### config.mk
export PLATFORM = ihp-sg13g2
export DESIGN_NAME = pong_vram_db
export DESIGN_NICKNAME = d
export VERILOG_FILES = /design/src/rtl/pong_vram_pkg.sv /design/src/rtl/pong_vram_bank.sv /design/src/rtl/pong_vram_db.sv
export SDC_FILE = /design/constraint.sdc
export NUM_CORES = 2
export LEC_CHECK = 0
export BUFFER_PORTS_ARGS = -buffer_cell sg13g2_buf_2
export CORE_UTILIZATION = 63
export DETAILED_ROUTE_END_ITERATION = 8
export GPL_TIMING_DRIVEN = 0
export PLACE_DENSITY = 0.83
export SYNTH_ARGS = -nofsm -noshare
export SYNTH_HDL_FRONTEND = slang
export SYNTH_HIERARCHICAL = 1
export SYNTH_SLANG_ARGS = --single-unit
### constraint.sdc
create_clock -name clk -period 3 [get_ports clk]
set_input_delay 0.3 -clock clk [delete_from_list [all_inputs] [get_ports clk]]
set_output_delay 0.3 -clock clk [all_outputs]
set_load 0.03 [all_outputs]
### src/rtl/pong_vram_pkg.sv
`default_nettype none
// ----------------------------------------------------------------------------
// pong_vram_pkg: shared fill-state encoding and default geometry for pong_vram_db
// Revision: 1.0
// ----------------------------------------------------------------------------
package pong_vram_pkg;

  localparam int unsigned DEF_DATA_W = 8;
  localparam int unsigned DEF_DEPTH  = 96;

  typedef enum logic [0:0] {
    IDLE = 1'b0,
    FILL = 1'b1
  } fill_state_e;

endpackage
`default_nettype wire

### src/rtl/pong_vram_bank.sv
`default_nettype none
// ----------------------------------------------------------------------------
// pong_vram_bank: one DEPTH x DATA_W bank, one write port, two registered read ports
// Revision: 1.0
// ----------------------------------------------------------------------------
module pong_vram_bank #(
  parameter int unsigned DATA_W = 8,
  parameter int unsigned DEPTH  = 96,
  parameter int unsigned ADDR_W = $clog2(DEPTH)
) (
  input  logic              clk,
  input  logic              reset_n,
  input  logic              we_i,
  input  logic [ADDR_W-1:0] waddr_i,
  input  logic [DATA_W-1:0] wdata_i,
  input  logic              a_rd_i,
  input  logic [ADDR_W-1:0] a_addr_i,
  output logic [DATA_W-1:0] a_data_o,
  input  logic              b_rd_i,
  input  logic [ADDR_W-1:0] b_addr_i,
  output logic [DATA_W-1:0] b_data_o
);

  logic [DATA_W-1:0] mem_q [DEPTH];
  logic [DATA_W-1:0] a_data_q;
  logic [DATA_W-1:0] b_data_q;

  // Storage is deliberately left out of reset so contents survive a reset.
  always_ff @(posedge clk) begin
    if (we_i && (32'(waddr_i) < DEPTH)) begin
      mem_q[waddr_i] <= wdata_i;
    end
  end

  always_ff @(posedge clk or negedge reset_n) begin
    if (!reset_n) begin
      a_data_q <= '0;
      b_data_q <= '0;
    end else begin
      if (a_rd_i) begin
        a_data_q <= (32'(a_addr_i) < DEPTH) ? mem_q[a_addr_i] : '0;
      end
      if (b_rd_i) begin
        b_data_q <= (32'(b_addr_i) < DEPTH) ? mem_q[b_addr_i] : '0;
      end
    end
  end

  assign a_data_o = a_data_q;
  assign b_data_o = b_data_q;

endmodule
`default_nettype wire

### src/rtl/pong_vram_db.sv
`default_nettype none
// ----------------------------------------------------------------------------
// pong_vram_db: double-buffered video RAM, CPU on back bank, scan-out on front bank,
// bank swap on vsync. Optional back-bank fill engine: define PONG_VRAM_FILL_EN.
// Revision: 1.0
// ----------------------------------------------------------------------------
module pong_vram_db
  import pong_vram_pkg::*;
#(
  parameter int unsigned DATA_W = DEF_DATA_W,
  parameter int unsigned DEPTH  = DEF_DEPTH,
  parameter int unsigned ADDR_W = $clog2(DEPTH)
) (
  input  logic              clk,
  input  logic              reset_n,
  input  logic              chipselect,
  input  logic              write,
  input  logic              read,
  input  logic [ADDR_W-1:0] address,
  input  logic [DATA_W-1:0] writedata,
  output logic [DATA_W-1:0] readdata,
  output logic              waitrequest,
  input  logic              swap_req,
  input  logic              vsync,
  input  logic              clear_start,
  input  logic [DATA_W-1:0] clear_value,
  output logic              busy,
  output logic              clear_done,
  input  logic              scan_rd,
  input  logic [ADDR_W-1:0] scan_addr,
  output logic [DATA_W-1:0] scan_data,
  output logic              scan_valid,
  output logic              front_sel
);

  logic              front_sel_q, front_sel_d;
  logic              swap_pending_q, swap_pending_d;
  logic              rd_sel_q;
  logic              scan_sel_q;
  logic              scan_valid_q;
  logic              back_w;
  logic              busy_w;
  logic              clear_done_w;
  logic              fill_we_w;
  logic [ADDR_W-1:0] fill_addr_w;
  logic [DATA_W-1:0] fill_data_w;
  logic              cpu_wr_w;
  logic              cpu_rd_w;
  logic              swap_go_w;
  logic              we_w;
  logic [ADDR_W-1:0] waddr_w;
  logic [DATA_W-1:0] wdata_w;
  logic [DATA_W-1:0] cpu_q_w  [2];
  logic [DATA_W-1:0] scan_q_w [2];

  assign back_w      = ~front_sel_q;
  assign waitrequest = chipselect & busy_w;
  assign cpu_wr_w    = chipselect & write & ~waitrequest;
  assign cpu_rd_w    = chipselect & read & ~waitrequest;

`ifdef PONG_VRAM_FILL_EN
  localparam logic [ADDR_W-1:0] C_LAST   = ADDR_W'(DEPTH - 1);
  localparam logic [ADDR_W-1:0] C_PENULT = ADDR_W'(DEPTH - 2);

  fill_state_e       state_q;
  logic [ADDR_W-1:0] cnt_q;
  logic [DATA_W-1:0] fill_val_q;
  logic              clear_done_q;

  // clear_done is registered one cycle early so it is high during the last write.
  always_ff @(posedge clk or negedge reset_n) begin
    if (!reset_n) begin
      state_q      <= IDLE;
      cnt_q        <= '0;
      fill_val_q   <= '0;
      clear_done_q <= 1'b0;
    end else begin
      case (state_q)
        IDLE: begin
          if (clear_start) begin
            state_q      <= FILL;
            cnt_q        <= '0;
            fill_val_q   <= clear_value;
            clear_done_q <= (DEPTH == 32'd1);
          end
        end
        FILL: begin
          if (cnt_q == C_LAST) begin
            state_q      <= IDLE;
            clear_done_q <= 1'b0;
          end else begin
            cnt_q        <= cnt_q + 1'b1;
            clear_done_q <= (cnt_q == C_PENULT);
          end
        end
        default: state_q <= IDLE;
      endcase
    end
  end

  assign busy_w       = (state_q == FILL);
  assign clear_done_w = clear_done_q;
  assign fill_we_w    = busy_w;
  assign fill_addr_w  = cnt_q;
  assign fill_data_w  = fill_val_q;
`else
  logic unused_fill_inputs;
  assign unused_fill_inputs = ^{clear_start, clear_value};
  assign busy_w       = 1'b0;
  assign clear_done_w = 1'b0;
  assign fill_we_w    = 1'b0;
  assign fill_addr_w  = '0;
  assign fill_data_w  = '0;
`endif

  assign we_w    = fill_we_w | cpu_wr_w;
  assign waddr_w = fill_we_w ? fill_addr_w : address;
  assign wdata_w = fill_we_w ? fill_data_w : writedata;

  // The back bank cannot change while busy, so fill and CPU share its write port safely.
  assign swap_go_w      = vsync & (swap_pending_q | swap_req) & ~busy_w;
  assign front_sel_d    = front_sel_q ^ swap_go_w;
  assign swap_pending_d = ~swap_go_w & (swap_pending_q | swap_req);

  always_ff @(posedge clk or negedge reset_n) begin
    if (!reset_n) begin
      front_sel_q    <= 1'b0;
      swap_pending_q <= 1'b0;
      rd_sel_q       <= 1'b0;
      scan_sel_q     <= 1'b0;
      scan_valid_q   <= 1'b0;
    end else begin
      front_sel_q    <= front_sel_d;
      swap_pending_q <= swap_pending_d;
      scan_valid_q   <= scan_rd;
      if (cpu_rd_w) begin
        rd_sel_q <= back_w;
      end
      if (scan_rd) begin
        scan_sel_q <= front_sel_q;
      end
    end
  end

  for (genvar g = 0; g < 2; g++) begin : g_bank
    pong_vram_bank #(
      .DATA_W (DATA_W),
      .DEPTH  (DEPTH),
      .ADDR_W (ADDR_W)
    ) u_bank (
      .clk      (clk),
      .reset_n  (reset_n),
      .we_i     (we_w && (back_w == 1'(g))),
      .waddr_i  (waddr_w),
      .wdata_i  (wdata_w),
      .a_rd_i   (cpu_rd_w && (back_w == 1'(g))),
      .a_addr_i (address),
      .a_data_o (cpu_q_w[g]),
      .b_rd_i   (scan_rd && (front_sel_q == 1'(g))),
      .b_addr_i (scan_addr),
      .b_data_o (scan_q_w[g])
    );
  end

  assign readdata   = cpu_q_w[rd_sel_q];
  assign scan_data  = scan_q_w[scan_sel_q];
  assign scan_valid = scan_valid_q;
  assign front_sel  = front_sel_q;
  assign busy       = busy_w;
  assign clear_done = clear_done_w;

endmodule
`default_nettype wire

### ihp-sg13g2_excerpts/config.mk
# Some lines of ihp-sg13g2/config.mk
# The design's config.mk overrides what is set with ?=.
export DONT_USE_CELLS += \
sg13g2_lgcp_1 \
sg13g2_sighold \
sg13g2_slgcp_1 \
sg13g2_dfrbp_2
export IO_PLACER_V ?= Metal2
export IO_PLACER_H ?= Metal3
export MIN_ROUTING_LAYER    ?= Metal2
export MAX_ROUTING_LAYER    ?= Metal5
### ihp-sg13g2_excerpts/tech.lef
# Some lines of ihp-sg13g2/lef/sg13g2_tech.lef
LAYER Metal1
  TYPE ROUTING ;
  DIRECTION HORIZONTAL ;
  PITCH 0.42 ;
  WIDTH 0.16 ;
END Metal1
LAYER Metal2
  TYPE ROUTING ;
  DIRECTION VERTICAL ;
  PITCH 0.48 ;
  WIDTH 0.20 ;
END Metal2
LAYER Metal3
  TYPE ROUTING ;
  DIRECTION HORIZONTAL ;
  PITCH 0.42 ;
  WIDTH 0.20 ;
END Metal3
LAYER Metal4
  TYPE ROUTING ;
  DIRECTION VERTICAL ;
  PITCH 0.48 ;
  WIDTH 0.20 ;
END Metal4
LAYER Metal5
  TYPE ROUTING ;
  DIRECTION HORIZONTAL ;
  PITCH 0.42 ;
  WIDTH 0.20 ;
END Metal5
# Some lines of ihp-sg13g2/lef/sg13g2_stdcell.lef
SITE CoreSite
  CLASS CORE ;
  SIZE 0.48 BY 3.78 ;
END CoreSite
### ihp-sg13g2_excerpts/setRC.tcl
# Some lines of ihp-sg13g2/setRC.tcl
# Resistance in kohm and capacitance in pF, per um of wire. Final timing uses extracted values instead.
set_layer_rc -layer Metal2 -resistance 2.53519E-03 -capacitance 1.69121E-04
set_layer_rc -layer Metal3 -resistance 1.54329E-03 -capacitance 1.82832E-04
set_layer_rc -layer Metal4 -resistance 6.31424E-04 -capacitance 1.66454E-04
set_layer_rc -layer Metal5 -resistance 6.84051E-04 -capacitance 8.57431E-05
set_wire_rc -signal -resistance 2.07259E-03 -capacitance 1.73072E-04
set_wire_rc -clock -resistance 2.48603E-03 -capacitance 1.44812E-04
### ihp-sg13g2_excerpts/cells.lib
/* An excerpt, not the whole library; the values are those that the flow read. It holds, for a
   selection of cell families, the type with the most total area after synthesis. Some cells of the
   worst setup path after layout are included. Delay tables are given for some arcs of that path,
   cut to the rows and columns near its slews and loads. Where several tables fit an arc's edges,
   the slowest sets its delay; tables that set no delay on this path are left out. Everything else
   is left out. */
/* ihp-sg13g2/lib/sg13g2_stdcell_typ_1p20V_25C.lib */
library (sg13g2_stdcell_typ_1p20V_25C) {
  delay_model : table_lookup;
  capacitive_load_unit (1,pf);
  leakage_power_unit : "1pW";
  time_unit : "1ns";
  voltage_unit : "1V";
  nom_temperature : 25;
  nom_voltage : 1.2;
  operating_conditions (sg13g2_stdcell_typ_1p20V_25C) {
    process : 1;
    temperature : 25;
    voltage : 1.2;
  }
  lu_table_template (TIMING_DELAY_7x7ds1) {
    variable_1 : input_net_transition;
    variable_2 : total_output_net_capacitance;
  }
  cell (sg13g2_a21oi_1) {
    area : 9.072;
    pin (Y) {
      direction : "output";
      function : "!((A1*A2)+B1)";
      max_capacitance : 0.3;
      timing () {
        related_pin : "A2";
        timing_sense : negative_unate;
        timing_type : combinational;
        cell_rise (TIMING_DELAY_7x7ds1) {
          index_1 ("0.0186, 0.0966");
          index_2 ("0.001, 0.0234");
          values ( \
            "0.0549455, 0.186451", \
            "0.0831245, 0.219637" \
          );
        }
      }
    }
    pin (A1) {
      direction : "input";
      capacitance : 0.00301392;
      rise_capacitance : 0.00298592;
      fall_capacitance : 0.00304192;
    }
    pin (A2) {
      direction : "input";
      capacitance : 0.00304949;
      rise_capacitance : 0.00309582;
      fall_capacitance : 0.00300316;
    }
    pin (B1) {
      direction : "input";
      capacitance : 0.00287829;
      rise_capacitance : 0.0029488;
      fall_capacitance : 0.00280779;
    }
  }
  cell (sg13g2_buf_1) {
    area : 7.2576;
    pin (X) {
      direction : "output";
      function : "A";
      max_capacitance : 0.3;
      timing () {
        related_pin : "A";
        timing_sense : positive_unate;
        timing_type : combinational;
        cell_rise (TIMING_DELAY_7x7ds1) {
          index_1 ("0.0186, 0.0966, 0.174");
          index_2 ("0.108, 0.18, 0.3");
          values ( \
            "0.350969, 0.551218, 0.884669", \
            "0.385024, 0.585176, 0.91895", \
            "0.406452, 0.606907, 0.940268" \
          );
        }
      }
    }
    pin (A) {
      direction : "input";
      capacitance : 0.00226339;
      rise_capacitance : 0.00229273;
      fall_capacitance : 0.00223405;
    }
  }
  cell (sg13g2_buf_2) {
    area : 9.072;
    pin (X) {
      direction : "output";
      function : "A";
      max_capacitance : 0.6;
      timing () {
        related_pin : "A";
        timing_sense : positive_unate;
        timing_type : combinational;
        cell_rise (TIMING_DELAY_7x7ds1) {
          index_1 ("0.3294, 0.6408");
          index_2 ("0.0468, 0.078, 0.1296");
          values ( \
            "0.229717, 0.272788, 0.344359", \
            "0.287749, 0.330368, 0.401223" \
          );
        }
      }
    }
    pin (A) {
      direction : "input";
      capacitance : 0.00261926;
      rise_capacitance : 0.002663;
      fall_capacitance : 0.00257552;
    }
  }
  cell (sg13g2_buf_8) {
    area : 23.5872;
    cell_leakage_power : 692.69;
    pin (X) {
      direction : "output";
      function : "A";
      max_capacitance : 2.4;
    }
    pin (A) {
      direction : "input";
      capacitance : 0.00856578;
      rise_capacitance : 0.00870885;
      fall_capacitance : 0.00842272;
    }
  }
  cell (sg13g2_dfrbpq_1) {
    area : 48.9888;
    cell_leakage_power : 510.516;
    pin (Q) {
      direction : "output";
      function : "IQ";
      max_capacitance : 0.3;
    }
    pin (CLK) {
      direction : "input";
      capacitance : 0.00276968;
      rise_capacitance : 0.00296935;
      fall_capacitance : 0.00253673;
    }
    pin (D) {
      direction : "input";
      capacitance : 0.00141962;
      rise_capacitance : 0.00140953;
      fall_capacitance : 0.00142972;
    }
    pin (RESET_B) {
      direction : "input";
      capacitance : 0.00508666;
      rise_capacitance : 0.00509659;
      fall_capacitance : 0.00507838;
    }
    ff (IQ,IQN) {
      clear : "RESET_B'";
      clocked_on : "CLK";
      next_state : "D";
    }
  }
  cell (sg13g2_mux2_1) {
    area : 18.144;
    pin (X) {
      direction : "output";
      function : "(!S*A0)+(S*A1)";
      max_capacitance : 0.3;
      timing () {
        related_pin : "S";
        timing_sense : positive_unate;
        timing_type : combinational;
        when : "(!A0 * A1)";
        cell_rise (TIMING_DELAY_7x7ds1) {
          index_1 ("0.6408, 1.263");
          index_2 ("0.001, 0.0234");
          values ( \
            "0.219989, 0.299167", \
            "0.282658, 0.373902" \
          );
        }
      }
    }
    pin (A0) {
      direction : "input";
      capacitance : 0.00278055;
      rise_capacitance : 0.00282301;
      fall_capacitance : 0.00273808;
    }
    pin (A1) {
      direction : "input";
      capacitance : 0.00288461;
      rise_capacitance : 0.0029269;
      fall_capacitance : 0.00284232;
    }
    pin (S) {
      direction : "input";
      capacitance : 0.00505031;
      rise_capacitance : 0.00509659;
      fall_capacitance : 0.00500403;
    }
  }
  cell (sg13g2_mux4_1) {
    area : 38.1024;
    cell_leakage_power : 464.975;
    pin (X) {
      direction : "output";
      function : "(A0*(!S0*!S1))+(A1*(S0*!S1))+(A2*(!S0*S1))+(A3*(S0*S1))";
      max_capacitance : 0.3;
    }
    pin (A0) {
      direction : "input";
      capacitance : 0.0027824;
      rise_capacitance : 0.00282588;
      fall_capacitance : 0.00273892;
    }
    pin (A1) {
      direction : "input";
      capacitance : 0.00275974;
      rise_capacitance : 0.00280055;
      fall_capacitance : 0.00271894;
    }
    pin (A2) {
      direction : "input";
      capacitance : 0.00278105;
      rise_capacitance : 0.0028228;
      fall_capacitance : 0.0027393;
    }
    pin (A3) {
      direction : "input";
      capacitance : 0.00284281;
      rise_capacitance : 0.00288339;
      fall_capacitance : 0.00280222;
    }
    pin (S0) {
      direction : "input";
      capacitance : 0.00824878;
      rise_capacitance : 0.00983066;
      fall_capacitance : 0.0066669;
    }
    pin (S1) {
      direction : "input";
      capacitance : 0.00501805;
      rise_capacitance : 0.0050733;
      fall_capacitance : 0.0049628;
    }
  }
  cell (sg13g2_nand2b_1) {
    area : 9.072;
    cell_leakage_power : 128.618;
    pin (Y) {
      direction : "output";
      function : "!(!A_N*B)";
      max_capacitance : 0.3;
    }
    pin (A_N) {
      direction : "input";
      capacitance : 0.00224218;
      rise_capacitance : 0.0022721;
      fall_capacitance : 0.00221226;
    }
    pin (B) {
      direction : "input";
      capacitance : 0.00302537;
      rise_capacitance : 0.00314371;
      fall_capacitance : 0.00290704;
    }
  }
  cell (sg13g2_nor2_1) {
    area : 7.2576;
    cell_leakage_power : 82.9235;
    pin (Y) {
      direction : "output";
      function : "!(A+B)";
      max_capacitance : 0.3;
      timing () {
        related_pin : "B";
        timing_sense : negative_unate;
        timing_type : combinational;
        cell_fall (TIMING_DELAY_7x7ds1) {
          index_1 ("0.3294, 0.6408");
          index_2 ("0.001, 0.0234");
          values ( \
            "0.0688692, 0.205559", \
            "0.0873237, 0.280785" \
          );
        }
      }
    }
    pin (A) {
      direction : "input";
      capacitance : 0.00304068;
      rise_capacitance : 0.00301218;
      fall_capacitance : 0.00306918;
    }
    pin (B) {
      direction : "input";
      capacitance : 0.00291906;
      rise_capacitance : 0.00299277;
      fall_capacitance : 0.00284534;
    }
  }
  cell (sg13g2_nor3_1) {
    area : 9.072;
    pin (Y) {
      direction : "output";
      function : "!(A+B+C)";
      max_capacitance : 0.3;
      timing () {
        related_pin : "C";
        timing_sense : negative_unate;
        timing_type : combinational;
        cell_fall (TIMING_DELAY_7x7ds1) {
          index_1 ("0.0186, 0.0966, 0.174");
          index_2 ("0.001, 0.0234, 0.039");
          values ( \
            "0.0238641, 0.073307, 0.106512", \
            "0.0474234, 0.119443, 0.155677", \
            "0.0598103, 0.153787, 0.196343" \
          );
        }
      }
    }
    pin (A) {
      direction : "input";
      capacitance : 0.00301098;
      rise_capacitance : 0.00297013;
      fall_capacitance : 0.00305182;
    }
    pin (B) {
      direction : "input";
      capacitance : 0.00302226;
      rise_capacitance : 0.00301265;
      fall_capacitance : 0.00303188;
    }
    pin (C) {
      direction : "input";
      capacitance : 0.00289876;
      rise_capacitance : 0.00297618;
      fall_capacitance : 0.00282134;
    }
  }
  cell (sg13g2_nor4_1) {
    area : 10.8864;
    pin (Y) {
      direction : "output";
      function : "!(A+B+C+D)";
      max_capacitance : 0.3;
      timing () {
        related_pin : "C";
        timing_sense : negative_unate;
        timing_type : combinational;
        cell_rise (TIMING_DELAY_7x7ds1) {
          index_1 ("0.0186, 0.0966, 0.174");
          index_2 ("0.001, 0.0234, 0.039");
          values ( \
            "0.0976314, 0.364548, 0.54786", \
            "0.121566, 0.390387, 0.574334", \
            "0.138547, 0.414868, 0.598958" \
          );
        }
      }
    }
    pin (A) {
      direction : "input";
      capacitance : 0.00298675;
      rise_capacitance : 0.0029524;
      fall_capacitance : 0.00302109;
    }
    pin (B) {
      direction : "input";
      capacitance : 0.003003;
      rise_capacitance : 0.00299387;
      fall_capacitance : 0.00301212;
    }
    pin (C) {
      direction : "input";
      capacitance : 0.00297233;
      rise_capacitance : 0.00298617;
      fall_capacitance : 0.00295848;
    }
    pin (D) {
      direction : "input";
      capacitance : 0.00283259;
      rise_capacitance : 0.00292446;
      fall_capacitance : 0.00274073;
    }
  }
}
### Use of the excerpt's cells after synthesis

Instances and area:

| cell type | count | total area (µm²) |
|---|---|---|
| dfrbpq_1 | 1573 | 77059.4 |
| mux4_1 | 854 | 32539.4 |
| mux2_1 | 1664 | 30191.6 |
| buf_8 | 164 | 3868.3 |
| buf_1 | 217 | 1574.9 |
| nor2_1 | 202 | 1466.0 |
| buf_2 | 112 | 1016.1 |
| nand2b_1 | 112 | 1016.1 |
| a21oi_1 | 82 | 743.9 |
| nor3_1 | 36 | 326.6 |
| nor4_1 | 12 | 130.6 |
| types not in the excerpt (25) | 826 | 9538.0 |
| all cells | 5854 | 159470.9 |

### Worst setup path after layout, arc by arc

Extracted parasitics: loads include the wires, and delays are computed at the effective capacitance, not at the whole load.

| launch | value |
|---|---|
| path type | input-to-reg |
| input arrival | 0.3000 ns |

Arcs:

| cell type | arc | edges | input wire delay (ns) | slew at the input (ns) | fanout | load (pF) | arc delay (ns) |
|---|---|---|---|---|---|---|---|
| buf_8 | A to X | rise to rise | 0.0012 | 0.0024 | 3 | 0.0397 | 0.0627 |
| buf_8 | A to X | rise to rise | 0.0011 | 0.0313 | 3 | 0.0796 | 0.0893 |
| buf_1 | A to X | rise to rise | 0.0012 | 0.0521 | 8 | 0.1844 | 0.5726 |
| buf_8 | A to X | rise to rise | 0.0026 | 0.7486 | 3 | 0.0958 | 0.2587 |
| buf_1 | A to X | rise to rise | 0.0017 | 0.0818 | 8 | 0.1328 | 0.4397 |
| buf_2 | A to X | rise to rise | 0.0161 | 0.5395 | 3 | 0.0521 | 0.2754 |
| buf_1 | A to X | rise to rise | 0.0005 | 0.1184 | 8 | 0.1611 | 0.5290 |
| mux2_1 | S to X | rise to rise | 0.0172 | 0.6529 | 1 | 0.0044 | 0.2333 |
| nor3_1 | C to Y | rise to fall | 0.0000 | 0.0462 | 1 | 0.0053 | 0.0433 |
| nor4_1 | C to Y | fall to rise | 0.0000 | 0.1109 | 1 | 0.0283 | 0.4523 |
| nor2_1 | B to Y | rise to fall | 0.0009 | 0.5115 | 1 | 0.0058 | 0.1161 |
| a21oi_1 | A2 to Y | fall to rise | 0.0001 | 0.0950 | 1 | 0.0024 | 0.0914 |

| at the end point | value |
|---|---|
| arrival time | 3.5067 ns |
| required time | 3.3232 ns |
| slack | -0.1834 ns |

==> flow_metrics.tcl <==
set metrics [dict create \
    worstReg2RegStart "front_sel$_DFF_PN0_" \
    synth.top_cells.by_area "dfrbpq_1, mux4_1, mux2_1" \
    crit_type "primary input to flip-flop" \
    worstMarginPinSlew_ns 0.911 \
    wirelength_um 520000 \
    num_vias 63700 \
    min_to "g_bank[1].u_bank/b_data_o[2]$_DFFE_PN0P_" \
    period_needed_ns 3.18 \
    fin_util_pct 74.0 \
    overflow 0 \
    leakage_nw 5510 \
    cts_tree "built" \
    critPathSlowestCell "buf_1" \
    synth_compound_area_share_pct 1.67 \
    clk_path_buf_depth 4 \
    synth.area.mux_share_pct 39.3 \
    rsz0062_at_grt "false" \
    crit_path_start "scan_addr[2]" \
    slowest_delay_ns 0.57 \
    core_area_mm2 0.251 \
    violations "fanout limit, setup timing" \
    placementRows 132 \
    grtUsageTotal_pct 22.5 \
    fp.dieW_um 538 \
    use_metal4_pct 4.07 \
    dpl.hpwl_um 404000 \
    ir_worst_vdd_mv 9.13 \
    first_pass_iters 6 \
    synth_comb_area_leader "multiplexers" \
    synthCells 5854 \
    htree_levels 5 \
    rr_endpoint "g_bank[0].u_bank/mem_q[2][7]$_DFFE_PP_" \
    wl_per_cell_um 64.0 \
    cp_max_fo 8 \
    relSlewSlack_pct 63.7 \
    synth_top_area_cell "dfrbpq_1" \
    hold_violations 0 \
    grt-busiest-layer "Metal2" \
    tap_cells 0 \
    syn2layout_area_growth_pct 16.4 \
    fanout_violations 2 \
    root_buffer "buf_16" \
    dieHeight_um 538 \
    r2r_cells 12 \
    clock_skew_ns 0.0232 \
    dp_slack_ns -1.45 \
    grt_pass1_vias 61100 \
    ant_nets 0 \
    setup_viol 24 \
    hold_start "scan_addr[6]" \
    synth_seq_cells 1573 \
    ys_types 36 \
    synth_commonest_cells "mux2_1, dfrbpq_1, mux4_1" \
    grt_max_degree 17 \
    drc 0 \
    status "complete, but fails checks" \
    period_share_pct 106 \
    dr.first_iter.drc_count 7220 \
    reg2reg_slack_ns 0.68 \
    path_delay_family "buffers and inverters" \
    path_clk_slew_ns 0.02 \
    start_util_pct 63.6 \
    die_area_mm2 0.290 \
    powerDensity_mw_per_mm2 296 \
    cap_violations 0 \
    cp-end-kind "flip-flop" \
    timing.final.ws_setup_ns -0.183 \
    timing.critical_path.buf_inv 7 \
    syn_area_mm2 0.159 \
    yosysMostFrequentCell "mux2_1" \
    io_pins 60 \
    startpoint_type "primary input" \
    syn_area_per_cell_um2 27.2 \
    yosysSeqAreaShare_pct 48.3 \
    synth-xor-area-share_pct 0.00910 \
    metal3_usage_pct 39.1 \
    power_mw 55.0 \
    grt_pass1_wl_um 678000 \
    ys.flop_type "dfrbpq_1" \
    antenna_found_initial 2 \
    cts.sinks 1573 \
    maxSlewViolCount 0 \
    final_layout_size_suffix_gt1_share_pct 10.9 \
    crit_chain "buf_8 > buf_8 > buf_1 > buf_8 > buf_1 > buf_2 > buf_1 > mux2_1 > nor3_1 > nor4_1 > nor2_1 > a21oi_1" \
    use_metal2_pct 43.1 \
    fmax_ghz 0.314 \
    min_path_type "primary input to flip-flop" \
    cp_data_arrival_time_ns 3.51 \
    synth_simple_gate_area_share_pct 4.06 \
    hold_depth 3 \
    clkLatencyLatePin_ns 0.46 \
    holdWs_ns 0.136 \
    vias_per_cell 7.84 \
    nets 8157 \
    required_ns 3.32 \
    numPortBuffers 27 \
    synth.top_cell.area_share_pct 48.3 \
    place_congestion 0.632 \
    synth_warnings 5 \
    cts_made_buffers 246 \
]
## cell usage in the layout (no fill, tap or decap), types with 101 or more instances in the layout
master and count:
mux2_1 1664, dfrbpq_1 1573, tiehi 1536, mux4_1 854
buf_1 633, buf_16 265, buf_4 230, nor2_1 202
buf_2 172, buf_8 165, nand2b_1 112, o21ai_1 101
## report_power, final
part | switching (mW) | internal, mW | total (mW)
clock network | 6.64 | 12.2 | 18.8
logic | 2.99 | 2.77 | 5.76
registers | 0.588 | 29.8 | 30.4
## cells by family after synthesis
| logic type | after synthesis |
|---|---|
| other cells | 3 |
| buf+inv | 750 |
| mux | 2518 |
| xor+xnor | 1 |
| compound gates | 267 |
| flops | 1573 |
| simple gates | 742 |
## worst register-to-register path: stages, from the launching register on
cell      delay, ns
dfrbpq_1       0.39
inv_1          0.18
nor2_1         0.18
buf_8          0.14
nand2_2        0.10
nor2_2         0.17
nand3b_1       0.13
buf_4          0.11
buf_16         0.08
buf_1          0.26
nand2b_2       0.20
buf_8          0.11
mux2_1         0.15
## worst max-delay path by stage
stage | to | slack (ns) | cells after the start
floorplan | g_bank[0].u_bank/mem_q[58][7]$_DFFE_PP_ | 1.51 | 11
global placement | g_bank[1].u_bank/a_data_o[1]$_DFFE_PN0P_ | 0.56 | 7
detailed placement | g_bank[0].u_bank/b_data_o[1]$_DFFE_PN0P_ | -1.45 | 13
CTS | g_bank[0].u_bank/a_data_o[1]$_DFFE_PN0P_ | 0.01 | 11
global route | g_bank[1].u_bank/a_data_o[1]$_DFFE_PN0P_ | 0.003 | 11
finish | g_bank[1].u_bank/b_data_o[1]$_DFFE_PN0P_ | -0.18 | 12
## routing by layer
layer,share of wire [%],wire (um)
Metal5,5.6,29100
Metal4,9.9,51300
Metal3,47,244000
Metal2,38,196000
## flip-flops by register name, indices dropped and copies added (netlist names)
signal,count
rd_sel_q,1
front_sel,1
scan_sel_q,1
swap_pending_q,1
g_bank.u_bank/mem_q,1536
g_bank.u_bank/a_data_o,16
g_bank.u_bank/b_data_o,16
scan_valid,1
## layout make-up
| cell class | count | area (um^2) |
|---|---|---|
| diodes | 2 | 10.9 |
| plain buffers | 737 | 10400 |
| clock buffers | 252 | 11400 |
| fillers | 9378 | 65100 |
| inverters | 13 | 70.8 |
| multi-input cells | 3528 | 71900 |
| flip-flops and latches | 1573 | 77100 |
| tie cells | 1539 | 11200 |
| repair buffers | 480 | 3630 |
## metrics by stage
step | std cells | TNS (ns) | cell area [um^2]
6_report | 8124 | -1.91 | 186000
5_1_grt | 8122 | 0 | 186000
4_1_cts | 8122 | 0 | 186000
3_5_place_dp | 7866 | -21.38 | 174000
3_3_place_gp | 7417 | 0 | 171000
2_1_floorplan | 7390 | 0 | 171000
## timing repair
item,CTS,global route
hold buffers,4,0
resized for setup,24,9
setup endpoints to repair,20,13
endpoints found under the hold margin,3,0
setup buffers,0,0
(Power assumes the default switching activity.)
